==> src/rtl/timer_pkg.sv <==
// Shared constants for the timer block: TCR bit positions, clock-select encoding, register map.
package timer_pkg;

  localparam int TCR_LOAD   = 7;
  localparam int TCR_DIR    = 5;
  localparam int TCR_EN     = 4;
  localparam int TCR_CKS_HI = 1;
  localparam int TCR_CKS_LO = 0;

  localparam int PSC_W = 4;

  typedef enum logic [1:0] {
    CKS_DIV2  = 2'b00,
    CKS_DIV4  = 2'b01,
    CKS_DIV8  = 2'b10,
    CKS_DIV16 = 2'b11
  } cks_e;

  localparam logic [7:0] ADDR_TDR = 8'h00;
  localparam logic [7:0] ADDR_TCR = 8'h01;
  localparam logic [7:0] ADDR_TSR = 8'h02;

  // Prescaler bits [cks:0] that must all be ones for a tick.
  function automatic logic [PSC_W-1:0] cks_mask(input cks_e c);
    logic [PSC_W:0] w_full;
    w_full = (5'd2 << c) - 5'd1;
    return w_full[PSC_W-1:0];
  endfunction

endpackage

==> src/rtl/timer_prescaler.sv <==
// Prescaler and tick generator. Define TIMER_EXT_CLK_EN to let cks=11 count
// synchronised rising edges of ext_clk instead of pclk/16.
module timer_prescaler
  import timer_pkg::*;
(
  input  logic pclk,
  input  logic presetn,
  input  logic i_en,
  input  logic i_clr,
  input  cks_e i_cks,
`ifdef TIMER_EXT_CLK_EN
  input  logic i_ext_clk,
`endif
  output logic o_tick
);

  logic [PSC_W-1:0] r_psc;
  logic [PSC_W-1:0] w_mask;
  logic             w_psc_tick;

  // Held at zero while disabled so re-enable always starts a full period.
  always_ff @(posedge pclk or negedge presetn) begin
    if (!presetn)             r_psc <= '0;
    else if (i_clr || !i_en)  r_psc <= '0;
    else                      r_psc <= r_psc + 1'b1;
  end

  assign w_mask     = cks_mask(i_cks);
  assign w_psc_tick = i_en && ((r_psc & w_mask) == w_mask);

`ifdef TIMER_EXT_CLK_EN
  logic [2:0] r_ext_sync;
  logic       w_ext_rise;

  // Two flops for metastability, a third to find the rising edge.
  always_ff @(posedge pclk or negedge presetn) begin
    if (!presetn) r_ext_sync <= '0;
    else          r_ext_sync <= {r_ext_sync[1:0], i_ext_clk};
  end

  assign w_ext_rise = r_ext_sync[1] & ~r_ext_sync[2];
  assign o_tick     = (i_cks == CKS_DIV16) ? (i_en & w_ext_rise) : w_psc_tick;
`else
  assign o_tick     = w_psc_tick;
`endif

endmodule

==> src/rtl/timer_counter.sv <==
// Up/down timer counter with edge-triggered reload and one-cycle overflow/underflow flags.
// Build with TIMER_EXT_CLK_EN to add the ext_clk input used by cks=11.
module timer_counter
  import timer_pkg::*;
#(
  parameter int DATA_WIDTH = 8
) (
  input  logic                  pclk,
  input  logic                  presetn,
  input  logic [DATA_WIDTH-1:0] tdr_reg,
  input  logic [DATA_WIDTH-1:0] tcr_reg,
`ifdef TIMER_EXT_CLK_EN
  input  logic                  ext_clk,
`endif
  output logic                  s_ovf,
  output logic                  s_udf,
  output logic [DATA_WIDTH-1:0] tcnt
);

  localparam logic [DATA_WIDTH-1:0] ONE = 1;

  logic [DATA_WIDTH-1:0] r_tcnt;
  logic                  r_load_q;
  logic                  r_ovf;
  logic                  r_udf;
  logic                  w_load_edge;
  logic                  w_tick;
  logic                  w_dir;
  logic                  w_en;
  cks_e                  w_cks;
  logic                  w_unused_tcr;

  assign w_load_edge  = tcr_reg[TCR_LOAD] & ~r_load_q;
  assign w_dir        = tcr_reg[TCR_DIR];
  assign w_en         = tcr_reg[TCR_EN];
  assign w_cks        = cks_e'(tcr_reg[TCR_CKS_HI:TCR_CKS_LO]);
  assign w_unused_tcr = ^{tcr_reg[6], tcr_reg[3:2]};

  timer_prescaler u_psc (
    .pclk      (pclk),
    .presetn   (presetn),
    .i_en      (w_en),
    .i_clr     (w_load_edge),
    .i_cks     (w_cks),
`ifdef TIMER_EXT_CLK_EN
    .i_ext_clk (ext_clk),
`endif
    .o_tick    (w_tick)
  );

  // Load has priority over a coincident tick and suppresses its flag.
  always_ff @(posedge pclk or negedge presetn) begin
    if (!presetn) begin
      r_tcnt   <= '0;
      r_load_q <= 1'b0;
      r_ovf    <= 1'b0;
      r_udf    <= 1'b0;
    end else begin
      r_load_q <= tcr_reg[TCR_LOAD];
      r_ovf    <= 1'b0;
      r_udf    <= 1'b0;
      if (w_load_edge) begin
        r_tcnt <= tdr_reg;
      end else if (w_tick) begin
        if (w_dir) begin
          r_tcnt <= r_tcnt - ONE;
          r_udf  <= (r_tcnt == '0);
        end else begin
          r_tcnt <= r_tcnt + ONE;
          r_ovf  <= &r_tcnt;
        end
      end
    end
  end

  assign tcnt  = r_tcnt;
  assign s_ovf = r_ovf;
  assign s_udf = r_udf;

endmodule

==> config.mk <==
export PLATFORM = asap7
export DESIGN_NAME = timer_counter
export DESIGN_NICKNAME = d
export VERILOG_FILES = /design/src/rtl/timer_pkg.sv /design/src/rtl/timer_prescaler.sv /design/src/rtl/timer_counter.sv
export SDC_FILE = /design/constraint.sdc
export NUM_CORES = 1
export LEC_CHECK = 0
export BUFFER_PORTS_ARGS = -buffer_cell BUFx2_ASAP7_75t_R
export CORE_ASPECT_RATIO = 0.75
export CORE_MARGIN = 1
export CORE_UTILIZATION = 55
export CORNER = TC
export CTS_BUF_LIST = BUFx2_ASAP7_75t_R
export CTS_CLUSTER_SIZE = 25
export DETAILED_ROUTE_END_ITERATION = 8
export GPL_ROUTABILITY_DRIVEN = 0
export PLACE_DENSITY_LB_ADDON = 0.3
export REMOVE_ABC_BUFFERS = 1
export SLEW_MARGIN = 0
export SYNTH_ARGS = -nofsm -noshare
export SYNTH_HDL_FRONTEND = slang
export SYNTH_SLANG_ARGS = --single-unit
==> constraint.sdc <==
# times in ps, capacitances in fF
create_clock -name pclk -period 300 [get_ports pclk]
set_input_delay 30 -clock pclk [delete_from_list [all_inputs] [get_ports pclk]]
set_output_delay 30 -clock pclk [all_outputs]
set_load 10 [all_outputs]
==> results.yml, run 1 <==
grt:
  grt.busiest_layer: "M2"
  use_m3_pct: 14.3
  grt_pass1_wl_um: 469
  grt_max_degree: 16
  use_m2_pct: 15.1
  grt_pass1_vias: 1079
  grt-ovfl-total: 0
  grt_use_m4_pct: 3.34
  grt.total_usage_pct: 7.21
drt:
  drtPass1Iterations: 3
  ant_nets: 0
  vias: 1125
  wire_per_inst_um: 1.53
  vias_per_cell: 6.18
  drc_errors: 0
  drtIter0Drc: 31
  wl_um: 278
worst_setup_path:
  critical_path_peak_fanout: 5
  slowest_delay_ps: 64
  startpoint_type: "flip-flop"
  cp.required_ps: 327
  path_class: "reg2reg"
  crit_chain: "INVx1 -> FAx1 -> NAND2x1 -> OR5x1 -> AO221x1 -> XNOR2x1 -> OA21x2"
  worstPathArrival_ps: 316
  end_kind: "flip-flop"
  cp_slowest_cell: "DFFASRHQNx1"
power_and_ir_drop:
  p_int_mw: 0.0966
  p_switching_mw: 0.0765
  total_leakage_power_nw: 12.1
  cellPowerDensity_mw_per_mm2: 9400
  pwr-share-clk_pct: 17.9
  p_comb_share_pct: 46.9
  vdd_drop_max_v: 0.00212
  seq_power_share_pct: 35.2
  switching_share_pct: 44.2
clock_network:
  cts_tree: "built"
  root_buffer: "BUFx2"
  clock_latency_ps: 44
  cts-buffers-inserted: 3
  cts_buffer_depth: 2
  path_clk_slew_ps: 29
  cts_resized: 0
  cts_max_level: 1
  clock_sinks: 15
floorplanning:
  fp.dieH_um: 6.49
  die_area_um2: 51.8
  io_pins: 28
  start_util_pct: 57.6
  fp-row-count: 16
  core-area_um2: 25.7
  die_width_um: 7.99
min_path:
  worstHoldPathType: "in2async"
sta:
  rsz0062_at_grt: "no"
  finalHoldViolCount: 0
  layout_setup_ws_ps: 11.4
  fin_crit_sh_pct: 96.2
  finalCriticalPeriod_ps: 289
  setup_violations: 0
  relSlewSlack_pct: 70.1
  maxSlewViolCount: 0
  fmax_ghz: 3.47
  hold_slack_ps: 0.0916
  clock_skew_ps: 4.16
  tightest_slew_ps: 95.6
  setup_tns_ps: 0
finish:
  num_antenna_cells: 0
  num-nets-final: 170
  fillCellCount: 151
  synthToLayoutAreaGrowth_pct: 24.5
  final_cells: 182
  final_layout_size_suffix_gt1_share_pct: 41.3
synthesis:
  ys.warnings.count: 1
  synthCells: 106
  synth_ff_type: "DFFASRHQNx1"
  async_flop_share_pct: 100
  seq_area_frac_synth_pct: 38.5
  synth_area_um2: 14.8
  ys_ff_latch: 15
  avgSynthCellArea_um2: 0.139
  synth.distinct_cells: 29
placement:
  place_ws_ps: 18.4
  hpwl_um: 222
  placement.io_buffers: 24
  dp.cells: 175
outcome:
  outcome: "completed"
run:
  cap_viol_max_count: 0
-- path summary, 6_finish.rpt --
check	from	endpoint	slack (ps)	depth (start not counted)
setup / recovery	tcnt[1]	tcnt[6]	11	7
hold / removal	presetn	u_psc.r_psc[1]	0.09	2
setup reg to reg	tcnt[1]	tcnt[6]	11	7
hold reg to reg	u_psc.r_psc[2]	u_psc.r_psc[2]	77	2
max in group asynchronous	presetn	s_ovf	277	2
min in group pclk	tcr_reg[7]	r_load_q	5	2
-- power by group through the flow --
stage / Clock, mW / Sequential, mW / Combinational, mW
finish: 0.0309 / 0.0609 / 0.0812
global route: 0.0329 / 0.0616 / 0.0842
CTS: 0.0309 / 0.0608 / 0.0811
detailed placement: 0 / 0.0622 / 0.0803
global placement: 0 / 0.0619 / 0.0792
floorplan: 0 / 0.0623 / 0.0606
-- logic make-up (layout without fill, tap and decap cells) --
logic type | count (synthesis) | after routing | share of synthesized area (%)
xor+xnor | 10 | 10 | 11.1
compound gates | 19 | 19 | 14.8
flops | 15 | 15 | 38.5
fa+ha+maj | 1 | 1 | 1.38
buf+inv | 18 | 48 | 7.20
simple gates | 42 | 42 | 26.7
other cells | 1 | 15 | 0.296
-- critical path: cells and delay by family, from the launching register on --
family                     cells  cell delay, ps
AOI/OAI and AO/OA              2              56
xor gates and xnor gates       1              13
adders and majority gates      1              53
buffers and inverters          1              20
DFF                            1              64
and+or+nand+nor                2              64
-- cell usage after synthesis (all sizes together) (3+ instances only) --
cell type | number | share of area (%)
OR2 | 6 | 3.6
OA21 | 6 | 4.1
BUF | 4 | 3.0
NAND2 | 5 | 3.0
OR3 | 6 | 3.6
AO21 | 5 | 3.2
AO221 | 4 | 3.9
INV | 14 | 4.2
XNOR2 | 8 | 9.0
DFFASRHQN | 15 | 38
AND3 | 10 | 5.9
OR4 | 3 | 2.2
AND2 | 3 | 1.8
-- per-layer routing --
layer  share of wire, %  up-vias  wire length (µm)
M7                    0        -                 0
M6                    0        0                 0
M5                  4.3        0                12
M4                   10       13                29
M3                   49       75               135
M2                   36      603               101
M1                    -      434                 -
-- cell usage in the layout (no fill, tap or decap), types with 3 or more instances in the layout --
master | Yosys | layout
TIEHIx1 | 1 | 15
DFFASRHQNx1 | 15 | 15
OA21x2 | 6 | 6
AND3x1 | 10 | 10
XNOR2x2 | 5 | 5
INVx1 | 13 | 13
BUFx3 | 0 | 3
AO21x1 | 3 | 3
AND2x2 | 3 | 3
NAND2x1 | 5 | 5
OR3x1 | 6 | 6
OR2x2 | 6 | 6
AO221x1 | 4 | 4
BUFx2 | 2 | 30
XNOR2x1 | 3 | 3
-- flip-flops by register name, indices dropped and copies added (netlist names) --
signal,cells
s_udf,1
s_ovf,1
u_psc.r_psc,4
r_load_q,1
tcnt,8
-- metrics by stage --
step | total power [mW] | area [µm²] | util (%)
after detailed placement | 0.143 | 17.9 | 69.8
final | 0.173 | 18.4 | 71.7
after global routing | 0.179 | 18.4 | 71.7
after CTS | 0.173 | 18.3 | 71.4
after floorplan | 0.123 | 15.0 | -
after global placement | 0.141 | 17.9 | 69.8
-- timing repair --
| action | CTS | global route |
|---|---|---|
| endpoints found under the hold margin | 16 | 1 |
| setup buffers | 0 | 0 |
| hold buffers | 2 | 1 |
-- area by class of cell --
cell class                      count  area (µm²)  share of cell area, %
Tie cell                           15       0.656                   3.57
Sequential cell                    15        5.69                   30.9
Clock inverter                      1      0.0583                  0.317
Timing Repair Buffer               30        2.23                   12.1
Tap cell                           32       0.933                   5.07
Clock buffer                        3       0.219                   1.19
Inverter                           14       0.627                   3.41
Multi-Input combinational cell     72        7.99                   43.4
Note: power is estimated with default switching activity, not from simulation.
==> run 2: changes to the inputs <==
--- a/config.mk
+++ b/config.mk
@@ -6,9 +6,11 @@
 export NUM_CORES = 1
 export LEC_CHECK = 0
 export BUFFER_PORTS_ARGS = -buffer_cell BUFx2_ASAP7_75t_R
+export CELL_PAD_IN_SITES_DETAIL_PLACEMENT = 2
+export CELL_PAD_IN_SITES_GLOBAL_PLACEMENT = 2
 export CORE_ASPECT_RATIO = 0.75
 export CORE_MARGIN = 1
-export CORE_UTILIZATION = 55
+export CORE_UTILIZATION = 36
 export CORNER = TC
 export CTS_BUF_LIST = BUFx2_ASAP7_75t_R
 export CTS_CLUSTER_SIZE = 25
==> run 2 against run 1 <==
Net effect:
- final cell count up 4.4%
- power rose by 2.3%
- register-to-register slack better by 2 ps
- critical path depth unchanged
- non-clock buffer count stayed put
- combinational power is 3.3% higher
- worst hold slack better by 2.3 ps
- sequential share of layout area decreased by 0.43 points
- highest routed layer unchanged
- critical endpoint unchanged
- sequential cell count did not move
==> results.yml, run 2 (synthesis results as in run 1) <==
sta:
  clock_skew_ps: 3.82
  finalCriticalPeriod_ps: 287
  relSlewSlack_pct: 69.1
  tightest_slew_ps: 98.9
  finalHoldViolCount: 0
  maxSlewViolCount: 0
  layout_setup_ws_ps: 13.0
  rsz0062_at_grt: "no"
  fin_crit_sh_pct: 95.7
  setup_violations: 0
  fmax_ghz: 3.48
  setup_tns_ps: 0
worst_setup_path:
  startpoint_type: "flip-flop"
  r2r.worst_path.cells: 7
  path_class: "reg2reg"
  r2r_slack_ps: 13
  worstReg2RegStart: "tcnt[1]"
  cp_slowest_cell: "DFFASRHQNx1"
  worstPathArrival_ps: 316
  critical_path_peak_fanout: 5
  cp.required_ps: 329
  crit_chain: "INVx1 -> FAx1 -> NAND2x1 -> OR5x1 -> AO221x1 -> XNOR2x1 -> OA21x2"
  end_kind: "flip-flop"
  slowest_delay_ps: 64
  regToRegEndpoint: "tcnt[6]"
finish:
  final_common_cell: "BUFx2"
  synthToLayoutAreaGrowth_pct: 26.2
  num-nets-final: 170
  final_cell_mix: "BUFx2 (30), DFFASRHQNx1 (15), TIEHIx1 (15), INVx1 (13), AND3x1 (10)"
  num_antenna_cells: 0
  largest_reg_flops: 8
  final_layout_size_suffix_gt1_share_pct: 41.3
drt:
  ant_nets: 0
  wire_per_inst_um: 1.91
  drtPass1Iterations: 2
  vias_per_cell: 6.17
  drc_errors: 0
  drtIter0Drc: 17
  wl_um: 362
  vias: 1172
placement:
  place_ws_ps: 17.8
  hpwl_um: 284
  placement.io_buffers: 24
outcome:
  outcome: "completed"
clock_network:
  postCtsHoldBufs: 2
  path_clk_slew_ps: 29
  cts_tree: "built"
  cts-buffers-inserted: 3
  cts_resized: 0
  root_buffer: "BUFx2"
  clock_latency_ps: 44
  cts_buffer_depth: 2
  clock_sinks: 15
  cts_max_level: 1
  postCtsSetupBuffers: 0
power_and_ir_drop:
  vdd_drop_max_v: 0.00208
  total_leakage_power_nw: 12.1
  cellPowerDensity_mw_per_mm2: 9490
run:
  cap_viol_max_count: 0
floorplanning:
  core-area_um2: 39.7
  die_width_um: 9.40
  start_util_pct: 37.3
  io_pins: 28
  die_area_um2: 71.0
  fp-row-count: 20
  fp.dieH_um: 7.55
grt:
  grt_pass1_wl_um: 580
  grt.total_usage_pct: 6.58
  grt_pass1_vias: 1158
  grt_max_degree: 16
  grt-ovfl-total: 0
min_path:
  worstHoldPathType: "in2async"
[run 2: changes by cell type in the layout (fill, tap and decap cells not counted)]
cell	before	now
BUFx3	3	4
INVx2	2	1
[run 2: where the power goes]
| part | switching [mW] | internal [mW] |
|---|---|---|
| clock | 0.0197 | 0.0136 |
| sequential | 0.00788 | 0.0520 |
| combinational | 0.0499 | 0.0340 |
[run 2: final cells by class]
| type | instances | area [µm²] |
|---|---|---|
| tie cells | 15 | 0.656 |
| inverters | 14 | 0.627 |
| flip-flops and latches | 15 | 5.69 |
| multi-input cells | 72 | 7.99 |
| fillers | 279 | 21.0 |
| repair buffers | 30 | 2.25 |
| clock buffers | 4 | 0.292 |
| well taps | 40 | 1.17 |
[run 2: critical path: cells and delay by family (launching register included)]
family | cells | cell delay [ps]
AO/OA/AOI/OAI | 2 | 56
flip-flops | 1 | 64
buffers and inverters | 1 | 21
adder cells (fa/ha/maj) | 1 | 54
AND/OR/NAND/NOR | 2 | 63
XOR/XNOR | 1 | 13
[run 2: worst max-delay path by stage]
| stage | end | start | cells after the start | slack [ps] |
|---|---|---|---|---|
| final | tcnt[6] | tcnt[1] | 7 | 13 |
| after global routing | tcnt[6] | tcnt[1] | 7 | 4 |
| after CTS | tcnt[6] | tcnt[0] | 7 | 11 |
| after detailed placement | tcnt[6] | tcnt[1] | 7 | 18 |
| after global placement | tcnt[6] | tcnt[0] | 7 | 21 |
| after floorplan | tcnt[4] | tcnt[0] | 6 | -51 |
[run 2: per-layer routing]
metal / vias to the layer above / share of wire (%) / wire (µm) / track usage [%]
M1: 434 / - / - / -
M2: 665 / 40 / 146 / 14.3
M3: 58 / 51 / 183 / 14.0
M4: 15 / 6.1 / 22 / 2.26
M5: 0 / 2.5 / 9 / 1.33
M6: 0 / 0 / 0 / 0
M7: - / 0 / 0 / 0
[run 2: through the flow]
| step | util [%] | hold slack [ps] | instance area (µm²) | power, mW | cells |
|---|---|---|---|---|---|
| final | 47.1 | 2.40 | 18.7 | 0.177 | 190 |
| after global routing | 47.1 | 3.80 | 18.7 | 0.182 | 190 |
| after CTS | 47.1 | 3.43 | 18.7 | 0.178 | 190 |
| after detailed placement | 46.0 | 41.4 | 18.2 | 0.145 | 184 |
| after global placement | 46.0 | 40.6 | 18.2 | 0.143 | 184 |
| after floorplan | - | 8.84 | 15.0 | 0.123 | 116 |
==> run 3: changes to the inputs <==
--- a/config.mk
+++ b/config.mk
@@ -5,12 +5,13 @@
 export SDC_FILE = /design/constraint.sdc
 export NUM_CORES = 1
 export LEC_CHECK = 0
+export ABC_AREA = 1
 export BUFFER_PORTS_ARGS = -buffer_cell BUFx2_ASAP7_75t_R
 export CELL_PAD_IN_SITES_DETAIL_PLACEMENT = 2
 export CELL_PAD_IN_SITES_GLOBAL_PLACEMENT = 2
 export CORE_ASPECT_RATIO = 0.75
 export CORE_MARGIN = 1
-export CORE_UTILIZATION = 36
+export CORE_UTILIZATION = 37
 export CORNER = TC
 export CTS_BUF_LIST = BUFx2_ASAP7_75t_R
 export CTS_CLUSTER_SIZE = 25
==> run 3 against run 2 <==
Net effect:
- the flow now finishes with violations (hold timing)
- first-iteration DRC count rose by 12%
- synthesized cell count rose by 25%
- largest cell class unchanged
- cell area rose by 16%
- critical endpoint is now tcnt[4]
- clock-buffer cell count fell by 1
- sequential power rose by 37%
==> results.yml, run 3 <==
synthesis:
  synthCells: 133
  avgSynthCellArea_um2: 0.132
  async_flop_share_pct: 100
  ys.warnings.count: 1
  synth_area_leaders: "DFFASRHQNx1 (32%), OAI21x1 (7.3%), AOI21x1 (6.0%)"
  synth_ff_type: "DFFASRHQNx1"
  synth.distinct_cells: 28
  ys_ff_latch: 15
  yosysTopAreaCellShare_pct: 32.3
  synth_area_um2: 17.6
  yosysTopAreaCell: "DFFASRHQNx1"
  synth_most_common_cell: "DFFASRHQNx1"
  synthTopCellsByCount: "DFFASRHQNx1 (15), INVx1 (14), AO21x1 (11), NAND2x1 (11), OAI21x1 (11)"
  seq_area_frac_synth_pct: 32.3
sta:
  setup_tns_ps: 0
  finalCriticalPeriod_ps: 274
  maxSlewViolCount: 0
  tightest_slew_ps: 72.5
  setup_violations: 0
  finalHoldViolCount: 2
  clock_skew_ps: 4.04
  hold_slack_ps: -0.573
  fin_crit_sh_pct: 91.3
  rsz0062_at_grt: "no"
  relSlewSlack_pct: 77.3
  fmax_ghz: 3.65
worst_setup_path:
  path_class: "reg2reg"
  worstPathArrival_ps: 300
  critical_path_peak_fanout: 10
  end_kind: "flip-flop"
  cp.required_ps: 326
  startpoint_type: "flip-flop"
placement:
  placement.io_buffers: 24
  dp.cells: 214
  hpwl_um: 337
finish:
  num-nets-final: 199
  final_cells: 221
  final_common_cell: "BUFx2"
  seq_area_um2: 5.69
  largest_reg_flops: 8
  num_antenna_cells: 0
  fillCellCount: 316
  final_cell_mix: "BUFx2 (30), DFFASRHQNx1 (15), TIEHIx1 (15), INVx1 (14)"
  synthToLayoutAreaGrowth_pct: 22.8
  multi_input_area_um2: 10.5
  utilization_pct: 48.0
  final_layout_size_suffix_gt1_share_pct: 34.6
outcome:
  outcome: "finished with violations"
  failed_checks: "hold timing"
power_and_ir_drop:
  cellPowerDensity_mw_per_mm2: 15900
  p_switching_mw: 0.184
  power_mw: 0.344
  switching_share_pct: 53.5
  seq_power_share_pct: 23.8
  vdd_drop_max_v: 0.00374
  p_comb_share_pct: 66.8
  p_int_mw: 0.160
  total_leakage_power_nw: 13.6
  pwr-share-clk_pct: 9.4
run:
  cap_viol_max_count: 0
clock_network:
  cts-buffers-inserted: 3
  cts_tree: "built"
  clock_latency_ps: 45
  path_clk_slew_ps: 30
  root_buffer: "BUFx2"
  clock_sinks: 15
  cts_max_level: 1
  cts_buffer_depth: 2
drt:
  wl_um: 405
  drtIter0Drc: 19
  wire_per_inst_um: 1.83
  drtPass1Iterations: 2
  drc_errors: 0
  vias_per_cell: 5.98
  ant_nets: 0
  vias: 1322
floorplanning:
  fp.dieH_um: 7.98
  start_util_pct: 39.1
  io_pins: 28
  die_area_um2: 79.5
  fp-row-count: 21
  core-area_um2: 45.0
  die_width_um: 9.97
grt:
  grt.total_usage_pct: 6.94
  grt_pass1_vias: 1385
  grt_pass1_wl_um: 669
  grt_max_degree: 16
  grt-ovfl-total: 0
min_path:
  worstHoldPathType: "in2async"
-- run 3: power by group through the flow --
stage               combinational, mW  clock (mW)  sequential, mW
floorplan                       0.194           0          0.0813
global placement                0.227           0          0.0831
detailed placement              0.230           0          0.0836
CTS                             0.232      0.0333          0.0821
global route                    0.242      0.0342          0.0834
finish                          0.230      0.0322          0.0819
-- run 3: cell type report --
| type | count | area share (%) |
|---|---|---|
| timing repair buffer | 30 | 10.3 |
| clock inverter | 1 | 0.270 |
| multi-input combinational | 94 | 48.6 |
| tap | 42 | 5.66 |
| sequential | 15 | 26.3 |
| inverter | 21 | 4.86 |
| tie | 15 | 3.03 |
| clock buffer | 3 | 1.01 |
-- run 3: repair_timing --
item	CTS	global route
resized for setup	0	0
setup endpoints to repair	0	0
hold endpoints to repair	17	0
hold buffers	3	0
setup buffers	0	0
-- run 3: final timing paths --
check                               startpoint      end  slack, ps  cells past startpoint
worst min register to register         tcnt[4]  tcnt[4]         75                      1
min in group pclk                   tdr_reg[7]  tcnt[7]          2                      3
worst max-delay path            u_psc.r_psc[1]  tcnt[4]         26                      6
max in group asynchronous              presetn  tcnt[5]        278                      2
worst min-delay path                   presetn  tcnt[7]       -0.6                      2
worst max register to register  u_psc.r_psc[1]  tcnt[4]         26                      6
-- run 3: routing by layer --
| layer | wire length [µm] | vias to the layer above | global-route usage, % | part of all wire (%) |
|---|---|---|---|---|
| M1 | - | 502 | - | - |
| M2 | 159 | 757 | 14.7 | 39 |
| M3 | 208 | 50 | 15.1 | 51 |
| M4 | 28 | 13 | 2.41 | 6.9 |
| M5 | 9 | 0 | 1.37 | 2.2 |
| M6 | 0 | 0 | 0 | 0 |
| M7 | 0 | - | 0 | 0 |
-- run 3: critical path: stages (launching register included) --
cell	delay [ps]
DFFASRHQNx1	86
OAI21x1	22
AND4x2	49
NOR2x2	32
INVx2	30
OAI21x1	18
OAI22x1	14
-- run 3: cells by family (layout without fill, tap and decap cells) --
logic type	Yosys count	after routing	share of synthesized area, %
fa+ha+maj	1	1	1.16
other cells	1	15	0.248
simple gates	46	46	25.7
compound gates	35	35	21.5
buf+inv	23	55	7.86
xor+xnor	12	12	11.3
flops	15	15	32.3
-- run 3: metrics by stage --
stage,setup slack (ps),instance area (µm²)
floorplan,-14.0,17.9
global placement,34.2,21.1
detailed placement,30.6,21.1
CTS,27.7,21.6
global route,14.2,21.6
finish,26.1,21.6
